## config.mk

```make
export PLATFORM = ihp-sg13g2
export DESIGN_NAME = hazard_scoreboard
export DESIGN_NICKNAME = d
export VERILOG_FILES = /design/src/rtl/hazard_scoreboard_pkg.sv /design/src/rtl/hazard_scoreboard_reg_busy_slot.sv /design/src/rtl/hazard_scoreboard.sv
export SDC_FILE = /design/constraint.sdc
export NUM_CORES = 1
export LEC_CHECK = 0
export BUFFER_PORTS_ARGS = -buffer_cell sg13g2_buf_2
export CAP_MARGIN = 20
export CORE_ASPECT_RATIO = 0.7
export CORE_MARGIN = 25
export CORE_UTILIZATION = 25
export DETAILED_ROUTE_END_ITERATION = 10
export GPL_TIMING_DRIVEN = 1
export SLEW_MARGIN = 20
export SYNTH_ARGS = -nofsm -noshare
export SYNTH_HDL_FRONTEND = slang
export SYNTH_HIERARCHICAL = 1
export SYNTH_SLANG_ARGS = --single-unit
```

## constraint.sdc

```tcl
create_clock -name clk -period 5.15 [get_ports clk]
set_clock_uncertainty 0.05 [all_clocks]
set_input_delay 0.2575 -clock clk [delete_from_list [all_inputs] [get_ports clk]]
set_output_delay 0.2575 -clock clk [all_outputs]
set_load 0.005 [all_outputs]
```

## src/rtl/hazard_scoreboard_pkg.sv

```systemverilog
// rtl/hazard_scoreboard_pkg.sv - shared constants and defaults for the hazard scoreboard
package hazard_scoreboard_pkg;

    localparam int REG_ZERO      = 0;
    localparam int DEF_NUM_REGS  = 32;
    localparam int DEF_REG_AW    = 5;
    localparam int DEF_LAT_W     = 3;
    localparam int DEF_CNT_W     = 16;

endpackage

```

## src/rtl/hazard_scoreboard_reg_busy_slot.sv

```systemverilog
// rtl/hazard_scoreboard_reg_busy_slot.sv - one register's latency countdown and variable-latency busy bit
module reg_busy_slot #(
    parameter int LAT_W = 3
) (
    input  logic             clk,
    input  logic             rst_n,
    input  logic             i_issue_fix,
    input  logic             i_issue_var,
    input  logic [LAT_W-1:0] i_lat,
    input  logic             i_wb_clr,
    output logic             o_ready,
    output logic             o_vbusy
);

    logic [LAT_W-1:0] r_cnt;
    logic             r_vbusy;

    // A fresh issue overrides the countdown; a var issue freezes the count.
    always_ff @(posedge clk or negedge rst_n) begin
        if (!rst_n) begin
            r_cnt <= '0;
        end else if (i_issue_fix) begin
            r_cnt <= i_lat;
        end else if (!i_issue_var && (r_cnt != '0)) begin
            r_cnt <= r_cnt - 1'b1;
        end
    end

    // Set beats a same-cycle writeback clear.
    always_ff @(posedge clk or negedge rst_n) begin
        if (!rst_n) begin
            r_vbusy <= 1'b0;
        end else if (i_issue_var) begin
            r_vbusy <= 1'b1;
        end else if (i_wb_clr) begin
            r_vbusy <= 1'b0;
        end
    end

    assign o_ready = (r_cnt == '0) && !r_vbusy;
    assign o_vbusy = r_vbusy;

endmodule

```

## src/rtl/hazard_scoreboard.sv

```systemverilog
// rtl/hazard_scoreboard.sv - ID-stage per-register scoreboard producing stall/bubble controls
module hazard_scoreboard
    import hazard_scoreboard_pkg::*;
#(
    parameter int NUM_REGS  = DEF_NUM_REGS,
    parameter int REG_AW    = DEF_REG_AW,
    parameter int LAT_W     = DEF_LAT_W,
    parameter int CNT_W     = DEF_CNT_W,
    parameter int WAW_CHECK = 1
) (
    input  logic              clk,
    input  logic              rst_n,
    input  logic              ID_Valid,
    input  logic [REG_AW-1:0] ID_rs,
    input  logic [REG_AW-1:0] ID_rt,
    input  logic              ID_UseRs,
    input  logic              ID_UseRt,
    input  logic              ID_RegWrite,
    input  logic [REG_AW-1:0] ID_WriteReg,
    input  logic [LAT_W-1:0]  ID_Lat,
    input  logic              ID_VarLat,
    input  logic              Flush,
    input  logic              WB_Done,
    input  logic [REG_AW-1:0] WB_WriteReg,
    output logic              PCWr,
    output logic              IFIDWrite,
    output logic              IDEXClearCtrl,
    output logic              HazardRs,
    output logic              HazardRt,
    output logic [CNT_W-1:0]  StallCnt,
    output logic              ProtocolErr
);

    logic [NUM_REGS-1:0] w_ready;
    logic [NUM_REGS-1:0] w_vbusy;
    logic                w_rs_hz;
    logic                w_rt_hz;
    logic                w_wd_hz;
    logic                w_stall;
    logic                w_issue;
    logic                w_wb_bad;
    logic [CNT_W-1:0]    r_stall_cnt;
    logic                r_err;

    assign w_ready[REG_ZERO] = 1'b1;
    assign w_vbusy[REG_ZERO] = 1'b0;

    genvar g;
    generate
        for (g = 1; g < NUM_REGS; g++) begin : g_slot
            logic w_hit;
            assign w_hit = w_issue && ID_RegWrite && (ID_WriteReg == REG_AW'(g));

            reg_busy_slot #(.LAT_W(LAT_W)) u_slot (
                .clk         (clk),
                .rst_n       (rst_n),
                .i_issue_fix (w_hit && !ID_VarLat),
                .i_issue_var (w_hit && ID_VarLat),
                .i_lat       (ID_Lat),
                .i_wb_clr    (WB_Done && (WB_WriteReg == REG_AW'(g))),
                .o_ready     (w_ready[g]),
                .o_vbusy     (w_vbusy[g])
            );
        end
    endgenerate

    assign w_rs_hz = ID_UseRs && !w_ready[ID_rs];
    assign w_rt_hz = ID_UseRt && !w_ready[ID_rt];
    assign w_wd_hz = (WAW_CHECK != 0) && ID_RegWrite && !w_ready[ID_WriteReg];
    assign w_stall = ID_Valid && !Flush && (w_rs_hz || w_rt_hz || w_wd_hz);
    assign w_issue = ID_Valid && !Flush && !w_stall;

    // Writeback to a register that was never marked variable-busy is a protocol violation.
    assign w_wb_bad = WB_Done && ((WB_WriteReg == REG_AW'(REG_ZERO)) || !w_vbusy[WB_WriteReg]);

    always_ff @(posedge clk or negedge rst_n) begin
        if (!rst_n) begin
            r_stall_cnt <= '0;
        end else if (w_stall && (r_stall_cnt != '1)) begin
            r_stall_cnt <= r_stall_cnt + 1'b1;
        end
    end

    always_ff @(posedge clk or negedge rst_n) begin
        if (!rst_n) begin
            r_err <= 1'b0;
        end else if (w_wb_bad) begin
            r_err <= 1'b1;
        end
    end

    assign PCWr          = !w_stall;
    assign IFIDWrite     = !w_stall;
    assign IDEXClearCtrl = w_stall;
    assign HazardRs      = ID_Valid && w_rs_hz;
    assign HazardRt      = ID_Valid && w_rt_hz;
    assign StallCnt      = r_stall_cnt;
    assign ProtocolErr   = r_err;

endmodule
```

==> results.md, run 1 <==
- Mapped Avg Cell Area: 16.72 um^2
- Die Ht: 259.7 um
- Setup_tns: 0 ps
- Critical path launch point type: register
- HP Class: input pin to register
- Setup Fix Bufs, Post-CTS: 0
- Worst Tran Pin Value: 595.6 ps
- Initial DRC count: 347
- Yosys warns: 34
- WP data arrival: 3290 ps
- Vias after detailed routing: 7346
- Initial antenna violation count: 0
- PortBufs: 53
- CTS tree: done
- Primary FF master, synth: dfrbpq_1
- Post-synth top cells: 141 x dfrbpq_1, 102 x nor2_1, 89 x mux2_1
- Initial cell density of the core: 25.26%
- Routed WL: 37130 um
- GRT overflow: 0
- Critical path type: register to register
- RSZ-0062 raised after global routing: false
- Die Area: around 91000 um^2
- Tap cells: 0
- # resized after CTS: 0
- Routed length on Metal2: 17470 um
- Worst path required time: 5270 ps
- Post-synth cell types: 33
- Final ANT Viol Nets: 0
- Metal4 routed WL: 793 um
- Failing checks: max-fanout violations
- Core box area: between 60000 and 70000 um^2
- # fillers: between 4000 and 5000
- P per Cell Area: 194.9 nW/um^2
- CTS buffer count: 49
- Final Setup Violations: 0
- Nets: about 1100
- Die X-Extent: 349.5 um
- Cells after synthesis: 939
- Pins Over Slew Limit: 0
- #FFs+latches synth: 141
- Routed length per instance: 34.51 um
- WL Metal3: 18720 um
- DRC Markers: 0
- Max Buffers Root-to-Sink: 3
- First-pass DRT Iterations: 4
- Fin crit share: 61.55%
- Layout cell share with drive strength beyond 1: 15.80%
- Ports: 54
- H-tree depth: 5
- Relative slew slack: 76.25%
- Most common cell in the synthesized netlist: dfrbpq_1
- Worst Setup End Kind: register
- Number of global-route vias before repair: 7562
- Final GP Congestion: 0.5185
- Outcome: finished, violations left
- Cts hold-fix bufs: 0
- Area Growth Syn to Fin: 17.93%
- Antenna cells: 0
- CTS sink count: 141
- Cell row count: 55
- Mapped Area: 15700 um^2
- Seq/Total Area, Yosys: 43.99%
- Max cap viols: 0
- Via density: 6.827
- Pleak: 2849 nW
- Final instance area: 18520 um^2
- DP Area: 16220 um^2
- Largest net degree at the start of global routing: 17
- Syn Nets: 971
- First-pass GRT wire length: 54960 um
- VDD IR max: 0.004507 V
- Max frequency: 315.5 MHz
- Area fraction of the dominant cell type after synthesis: between 40% and 50%
- Final hold vios: 0
- All-Layer GR Usage: 5.293%
- Area contributors post-synth: dfrbpq_1 44%, mux2_1 10%, mux4_1 5.6%, nor2_1 4.7%, o21ai_1 4.1%
- CTS root buf: buf_16
- Post-DP HPWL: 28910 um
- Max-fanout violation count: 1
- Min Clock Period, post-route: 3170 ps
- CP max FO: 8
- Largest area contributor in the synthesized netlist: dfrbpq_1
- Worst skew pair latency: 300 ps
- CTS clk-pin slew, worst paths: 20 ps
==> placed cells by master, fill, tap and decap left out, types with 5 or more instances in the layout <==
cell type / netlist / routed
buf_1: 19 / 56
nand4_1: 12 / 12
nor4_1: 32 / 32
nor2_2: 31 / 31
and2_1: 5 / 5
nand3_1: 19 / 19
mux2_1: 89 / 89
nand2_1: 58 / 58
nor2b_2: 33 / 33
nor3_1: 37 / 37
buf_16: 0 / 49
a21oi_1: 34 / 34
dfrbpq_1: 141 / 141
mux4_1: 23 / 23
nor2b_1: 8 / 8
nand2b_1: 40 / 40
inv_1: 73 / 86
a22oi_1: 35 / 35
nor2_1: 102 / 102
buf_2: 5 / 53
a21o_1: 32 / 32
xnor2_1: 12 / 12
o21ai_1: 71 / 71
==> registers in the layout (all words and copies together), names as in the netlist <==
name and count:
g_slot.u_slot/r_cnt 93, g_slot.u_slot/o_vbusy 31, StallCnt 16, ProtocolErr 1
==> worst paths after layout <==
| path | start | slack [ps] | endpoint | cells after the start |
|---|---|---|---|---|
| max in group asynchronous | rst_n | 3620 | g_slot[2].u_slot/r_cnt[1] | 6 |
| min | ID_Lat[2] | 150 | g_slot[10].u_slot/r_cnt[2] | 3 |
| min reg2reg | StallCnt[7] | 230 | StallCnt[7] | 1 |
| min in group asynchronous | rst_n | 160 | g_slot[4].u_slot/r_cnt[2] | 1 |
| max reg2reg | g_slot[29].u_slot/r_cnt[1] | 1980 | g_slot[15].u_slot/r_cnt[1] | 12 |
| max | g_slot[29].u_slot/r_cnt[1] | 1980 | g_slot[15].u_slot/r_cnt[1] | 12 |
==> kinds of logic (layout without fill, tap and decap cells) <==
family / after synthesis / count (layout) / share of synthesized area (%)
AOI/OAI and AO/OA: 174 / 174 / 11.26
xor gates and xnor gates: 13 / 13 / 1.202
buffers and inverters: 107 / 244 / 4.854
DFF: 141 / 141 / 43.99
muxes: 112 / 112 / 15.87
and+or+nand+nor: 392 / 392 / 22.82
==> final cells by class <==
cell class              count  area [um^2]  area share, %
clock buffers              49         2223          12.00
repair buffers            109        887.2          4.791
multi-input cells         691         8032          43.38
flip-flops and latches    141         6907          37.30
inverters                  73        397.4          2.146
clock inverters            13        70.76         0.3821
==> where the power goes <==
group          switching (mW)  internal (mW)
logic                   0.106         0.0812
registers              0.0219           1.52
clock network           0.490           1.38
total                   0.618           2.99
==> layer usage <==
layer   GRT usage (%)  share of wire [%]  vias to the layer above
Metal5        0.08624               0.40                        -
Metal4        0.06462                2.1                        5
Metal3          9.818                 50                      159
Metal2          11.29                 47                     3475
Metal1              -                  -                     3707
==> stage by stage <==
stage | instances | worst slack, ps | utilization (%) | power, mW | hold slack, ps
floorplan | 939 | 3079 | - | 1.656 | 222.2
global placement | 1014 | 2185 | 26.10 | 1.737 | 225.5
detailed placement | 1014 | 2065 | 26.10 | 1.741 | 228.1
CTS | 1076 | 2045 | 29.79 | 3.613 | 127.3
global route | 1076 | 1803 | 29.79 | 3.690 | 136.8
finish | 1076 | 1980 | 29.79 | 3.608 | 152.7
==> worst max-delay path, stage by stage (launching register included) <==
cell and delay [ps]:
dfrbpq_1 210, nor4_1 500, mux4_1 320, mux4_1 190
nor3_1 50, a221oi_1 140, and3_1 200, nand4_1 510
buf_1 310, nor2_1 210, nor2_2 80, mux2_1 140
mux2_1 120
(Power assumes the default switching activity.)
==> inputs of run 2 (changes only) <==
==> constraint.sdc (replaced) <==
create_clock -name clk -period 2.7 [get_ports clk]
set_clock_uncertainty 0.05 [all_clocks]
set_input_delay 0.135 -clock clk [delete_from_list [all_inputs] [get_ports clk]]
set_output_delay 0.135 -clock clk [all_outputs]
set_load 0.005 [all_outputs]
==> results.md, run 2 (synthesis gave the netlist of run 1 again) <==
- Pleak: 2823 nW (was 2849 nW)
- Failing checks: max-fanout violations (unchanged)
- CTS sink count: 141 (unchanged)
- Initial DRC count: 367 (was 347)
- VDD IR max: 0.01393 V (was 0.004507 V)
- Max cap viols: 0 (unchanged)
- Die Area: 90770 um^2 (unchanged)
- Vias after detailed routing: 7526 (was 7346)
- Max-fanout violation count: 1 (unchanged)
- Number of global-route vias before repair: 7782 (was 7562)
- Worst Setup End Kind: register (unchanged)
- Routed WL: 37940 um (was 37130 um)
- Min Clock Period, post-route: 2531 ps (was 3170 ps)
- Via density: 6.648 (was 6.827)
- DRC Markers: 0 (unchanged)
- Final Setup Violations: 0 (unchanged)
- Final GP Congestion: 0.5021 (was 0.5185)
- Outcome: finished, violations left (unchanged)
- Reg with most FFs: g_slot.u_slot/r_cnt (unchanged)
- Setup_tns: 0 ps (unchanged)
- Max frequency: 395.2 MHz (was 315.5 MHz)
- Layout cell share with drive strength beyond 1: 16.08% (was 15.80%)
- DP Area: 16650 um^2 (was 16220 um^2)
- Worst Tran Pin Value: 421.3 ps (was 595.6 ps)
- PortBufs: 53 (unchanged)
- HP Class: input pin to register (unchanged)
- Hold WS: 23.23 ps (was 152.7 ps)
- Die X-Extent: 349.5 um (unchanged)
- Ports: 54 (unchanged)
- # fillers: 4051 (was 4071)
- Antenna cells: 0 (unchanged)
- Post-DP HPWL: 29360 um (was 28910 um)
- Pre-CTS setup slack: 129.7 ps (was 2065 ps)
- Initial antenna violation count: 0 (unchanged)
- Largest register FFs: 93 (unchanged)
- Nets: 1153 (was 1097)
- Relative slew slack: 83.20% (was 76.25%)
- P per Cell Area: 363.5 nW/um^2 (was 194.9 nW/um^2)
- CTS root buf: buf_16 (unchanged)
- Critical path launch point type: register (unchanged)
- Worst skew pair latency: 300 ps (about the same)
- Placed cell count: 1069 (was 1014)
- RSZ-0062 raised after global routing: false (unchanged)
- Setup Fix Bufs, Post-CTS: 0 (unchanged)
- First-pass DRT Iterations: 5 (was 4)
- CTS tree: done (unchanged)
- Final instance area: 19010 um^2 (was 18520 um^2)
- Die Ht: 259.7 um (unchanged)
- Final ANT Viol Nets: 0 (unchanged)
- Final hold vios: 0 (unchanged)
- CTS buffer count: 49 (unchanged)
- Most common library cell in the layout ignoring fill and taps: dfrbpq_1 (unchanged)
- Largest net degree at the start of global routing: 17 (unchanged)
- Fin crit share: 93.73% (was 61.55%)
- Cell row count: 55 (unchanged)
- GRT overflow: 0 (unchanged)
- Fin cells: 1132 (was 1076)
- Worst path required time: 2820 ps (was 5270 ps)
- Initial cell density of the core: 25.26% (unchanged)
- CP max FO: 6 (was 8)
- CTS clk-pin slew, worst paths: 20 ps (about the same)
- Core box area: 62170 um^2 (unchanged)
- First-pass GRT wire length: 56430 um (was 54960 um)
- Tap cells: 0 (unchanged)
- WP data arrival: 2650 ps (was 3290 ps)
- Area Growth Syn to Fin: 21.08% (was 17.93%)
- All-Layer GR Usage: 5.424% (was 5.293%)
- Final WS setup: 169.3 ps (was 1980 ps)
- Critical path type: register to register (unchanged)
- Max Buffers Root-to-Sink: 3 (unchanged)
- Routed length per instance: 33.51 um (was 34.51 um)
- Commonest non-fill, non-tap cells in the layout: 141 x dfrbpq_1, 104 x buf_1, 102 x nor2_1 (was 141 x dfrbpq_1, 102 x nor2_1, 89 x mux2_1)
- Pins Over Slew Limit: 0 (unchanged)
- H-tree depth: 5 (unchanged)
run 2: cell count changes in the layout (fill, tap and decap cells not counted), sizes merged:
| cell | change |
|---|---|
| buf | +55 |
| dlygate4sd3 | +1 |
run 2: metal layers:
metal / routed length, um / GRT usage (%) / vias up
Metal4: 873 / 0.05539 / 15
Metal1: - / - / 3802
Metal3: 19210 / 10.25 / 150
Metal5: 134 / 0.01125 / -
Metal2: 17720 / 11.43 / 3559
run 2: critical path: stages, from the launching register on:
cell	delay, ps
dfrbpq_1	210
nor4_1	370
mux4_1	280
mux4_1	190
nor3_1	50
a221oi_1	130
and3_1	190
nand4_1	210
buf_2	180
buf_4	110
nor2_1	120
nor2_2	80
mux2_1	130
mux2_1	120
run 2: path summary, 6_finish.rpt:
check,start,to,slack (ps),depth (start not counted)
max in group asynchronous,rst_n,StallCnt[15],1820,4
setup / recovery,g_slot[30].u_slot/r_cnt[1],g_slot[1].u_slot/r_cnt[1],170,13
setup reg to reg,g_slot[30].u_slot/r_cnt[1],g_slot[1].u_slot/r_cnt[1],170,13
hold reg to reg,ProtocolErr,ProtocolErr,230,1
hold / removal,ID_Lat[2],g_slot[16].u_slot/r_cnt[2],20,3
min in group asynchronous,rst_n,g_slot[1].u_slot/r_cnt[2],50,1
run 2: area by class of cell:
type	instances	area [um^2]	area share, %
clock buffer	49	2223	11.69
clock inverter	13	70.76	0.3722
inverter	73	397.4	2.090
multi-input combinational	691	8087	42.54
sequential	141	6907	36.33
timing repair buffer	165	1326	6.977
run 2: report_power, final:
part / internal [mW] / switching (mW)
Clock: 2.64 / 0.951
Sequential: 2.90 / 0.0409
Combinational: 0.165 / 0.206
Total: 5.71 / 1.20
run 2: timing repair:
action / in CTS / in global routing
endpoints found under the setup margin: 0 / 65
hold endpoints to repair: 0 / 1
resized for setup: 0 / 5
hold buffers: 0 / 1
run 2: per-stage QoR:
stage                     util (%)  power (mW)
after floorplan                  -       3.158
after global placement       26.78       3.325
after detailed placement     26.78       3.332
after CTS                    30.47       6.928
after global routing         30.58       7.080
final                        30.58       6.911
==> inputs of run 3 (changes only) <==
--- a/config.mk
+++ b/config.mk
@@ -11,7 +11,9 @@
 export CORE_MARGIN = 25
 export CORE_UTILIZATION = 25
 export DETAILED_ROUTE_END_ITERATION = 10
+export GPL_ROUTABILITY_DRIVEN = 0
 export GPL_TIMING_DRIVEN = 1
+export PLACE_DENSITY_LB_ADDON = 0.3
 export SLEW_MARGIN = 20
 export SYNTH_ARGS = -nofsm -noshare
 export SYNTH_HDL_FRONTEND = slang
==> results.md, run 3 (synthesis gave the netlist of run 1 again) <==
- Final Setup Violations: 0 (unchanged)
- All-Layer GR Usage: 5.533% (was 5.424%)
- Worst path top cell family by delay: simple AND/OR/NAND/NOR gates (unchanged)
- Max-fanout violation count: 1 (unchanged)
- Die Area: 90770 um^2 (unchanged)
- RR Startpoint: g_slot[8].u_slot/r_cnt[1] (was g_slot[30].u_slot/r_cnt[1])
- Routed length per instance: 32.93 um (was 33.51 um)
- Fin cells: 1161 (was 1132)
- Max stage delay on crit path: 390 ps (was 370 ps)
- Setup_tns: 0 ps (unchanged)
- Placed cell count: 1097 (was 1069)
- CP max FO: 7 (was 6)
- Critical path launch point type: register (unchanged)
- Worst Setup End Kind: register (unchanged)
- Die X-Extent: 349.5 um (unchanged)
- Worst Tran Pin Value: 546.0 ps (was 421.3 ps)
- Power Total: 6.916 mW (was 6.911 mW)
- Max Buffers Root-to-Sink: 3 (unchanged)
- Relative slew slack: 78.23% (was 83.20%)
- FF-to-FF path depth: 15 (was 13)
- Critical path type: register to register (unchanged)
- Die Ht: 259.7 um (unchanged)
- First-pass GRT wire length: 56950 um (was 56430 um)
- CTS sink count: 141 (unchanged)
- DRC Markers: 0 (unchanged)
- Initial antenna violation count: 0 (unchanged)
- Pleak: 2802 nW (was 2823 nW)
- Initial DRC count: 297 (was 367)
- Worst Hold Launch: ID_Lat[2] (unchanged)
- Commonest non-fill, non-tap cells in the layout: 141 x dfrbpq_1, 124 x buf_1, 102 x nor2_1 (was 141 x dfrbpq_1, 104 x buf_1, 102 x nor2_1)
- Failing checks: max-fanout violations (unchanged)
- WHS Endpoint: g_slot[27].u_slot/r_cnt[2] (was g_slot[16].u_slot/r_cnt[2])
- CTS buffer count: 49 (unchanged)
- Reg with most FFs: g_slot.u_slot/r_cnt (unchanged)
- Core box area: 62170 um^2 (unchanged)
- Tap cells: 0 (unchanged)
- Outcome: finished, violations left (unchanged)
- First-pass DRT Iterations: 4 (was 5)
- Nets: 1182 (was 1153)
- Vias after detailed routing: 7456 (was 7526)
- Pins Over Slew Limit: 0 (unchanged)
- Initial cell density of the core: 25.26% (unchanged)
- Final ANT Viol Nets: 0 (unchanged)
- CP bufs+invs: 4 (was 2)
- RSZ-0062 raised after global routing: false (unchanged)
- Largest register FFs: 93 (unchanged)
- Final hold vios: 0 (unchanged)
- Worst path required time: 2830 ps (was 2820 ps)
- Hold path depth: 3 (unchanged)
- Fin crit share: 94.15% (was 93.73%)
- CTS tree: done (unchanged)
- Most common library cell in the layout ignoring fill and taps: dfrbpq_1 (unchanged)
- Max cap viols: 0 (unchanged)
- Max frequency: 393.4 MHz (was 395.2 MHz)
- Layout cell share with drive strength beyond 1: 16.28% (was 16.08%)
- GRT overflow: 0 (unchanged)
- Area Growth Syn to Fin: 22.60% (was 21.08%)
- Min Clock Period, post-route: 2542 ps (was 2531 ps)
- Largest net degree at the start of global routing: 17 (unchanged)
- Post-DP HPWL: 29380 um (was 29360 um)
- Worst skew pair latency: 300 ps (about the same)
- CTS clk-pin slew, worst paths: 20 ps (about the same)
- Fin util: 30.96% (was 30.58%)
- VDD IR max: 0.01213 V (was 0.01393 V)
- R2R Setup Slk: 160 ps (was 170 ps)
- Crit Reg-Reg Endpoint: g_slot[18].u_slot/r_cnt[1] (was g_slot[1].u_slot/r_cnt[1])
- HP Class: input pin to register (unchanged)
- Antenna cells: 0 (unchanged)
- Cell row count: 55 (unchanged)
- PortBufs: 53 (unchanged)
- WP data arrival: 2670 ps (was 2650 ps)
- Ports: 54 (unchanged)
- CP cell instances: nor4_1 > mux4_1 > mux4_1 > nor3_1 > a221oi_1 > and3_1 > buf_1 > nand4_1 > buf_2 > buf_2 > buf_4 > nor2_1 > nor2_2 > mux2_1 > mux2_1 (was nor4_1 > mux4_1 > mux4_1 > nor3_1 > a221oi_1 > and3_1 > nand4_1 > buf_2 > buf_4 > nor2_1 > nor2_2 > mux2_1 > mux2_1)
- Via density: 6.422 (was 6.648)
- Final instance area: 19250 um^2 (was 19010 um^2)
- Number of global-route vias before repair: 7861 (was 7782)
- CTS root buf: buf_16 (unchanged)
- H-tree depth: 5 (unchanged)
- P per Cell Area: 359.3 nW/um^2 (was 363.5 nW/um^2)
- Critical-path top delay cell: nor4_1 (unchanged)
- Routed WL: 38230 um (was 37940 um)
- DP Area: 16900 um^2 (was 16650 um^2)
==> run 3: cell count changes in the layout (fill, tap and decap cells not counted), sizes merged <==
| cell | before | now |
|---|---|---|
| buf | 213 | 242 |
==> run 3: power breakdown <==
group          total (mW)  internal, mW  switching, mW
Combinational       0.383         0.171          0.212
Clock                3.59          2.64          0.946
Sequential           2.95          2.90         0.0404
==> run 3: area by class of cell <==
type	instances	area, um^2
clock buffers	49	2223
multi-input cells	691	8065
repair buffers	194	1588
inverters	73	397.4
fillers	4092	42920
flip-flops and latches	141	6907
clock inverters	13	70.76
==> run 3: tightest hold or removal path: stages <==
cell and delay (ps):
buf_2 110, nand2_1 60, o21ai_1 40
==> run 3: layer usage <==
metal   share of wire [%]  routed length, um  global-route usage, %  up-vias
Metal2                 46              17780                  11.64     3464
Metal5                  0                  0                      0        -
Metal4                1.6                597                0.05539        0
Metal3                 52              19860                  10.49      117
Metal1                  -                  -                      -     3875
==> run 3: how the worst max path moves through the flow <==
stage | startpoint | end | slack (ps) | cells past startpoint
final | g_slot[8].u_slot/r_cnt[1] | g_slot[18].u_slot/r_cnt[1] | 160 | 15
after detailed placement | g_slot[12].u_slot/r_cnt[1] | g_slot[27].u_slot/r_cnt[0] | 60 | 14
after floorplan | g_slot[25].u_slot/r_cnt[1] | g_slot[19].u_slot/r_cnt[1] | 630 | 13
after CTS | g_slot[12].u_slot/r_cnt[1] | g_slot[27].u_slot/r_cnt[0] | 50 | 14
after global placement | g_slot[12].u_slot/r_cnt[1] | g_slot[18].u_slot/r_cnt[1] | 100 | 14
after global routing | g_slot[26].u_slot/r_cnt[1] | IDEXClearCtrl | 20 | 13
==> run 3: stage by stage <==
step	hold WS (ps)	setup slack, ps
global placement	223.1	100.3
global route	8.685	17.74
floorplan	182.0	628.6
detailed placement	226.2	57.55
finish	32.25	158.0
CTS	7.528	53.27
==> run 3: timing repair <==
item	in CTS	in global routing
setup buffers	0	1
setup endpoints to repair	0	79
endpoints found under the hold margin	0	1
hold buffers	0	1
resized for setup	0	4
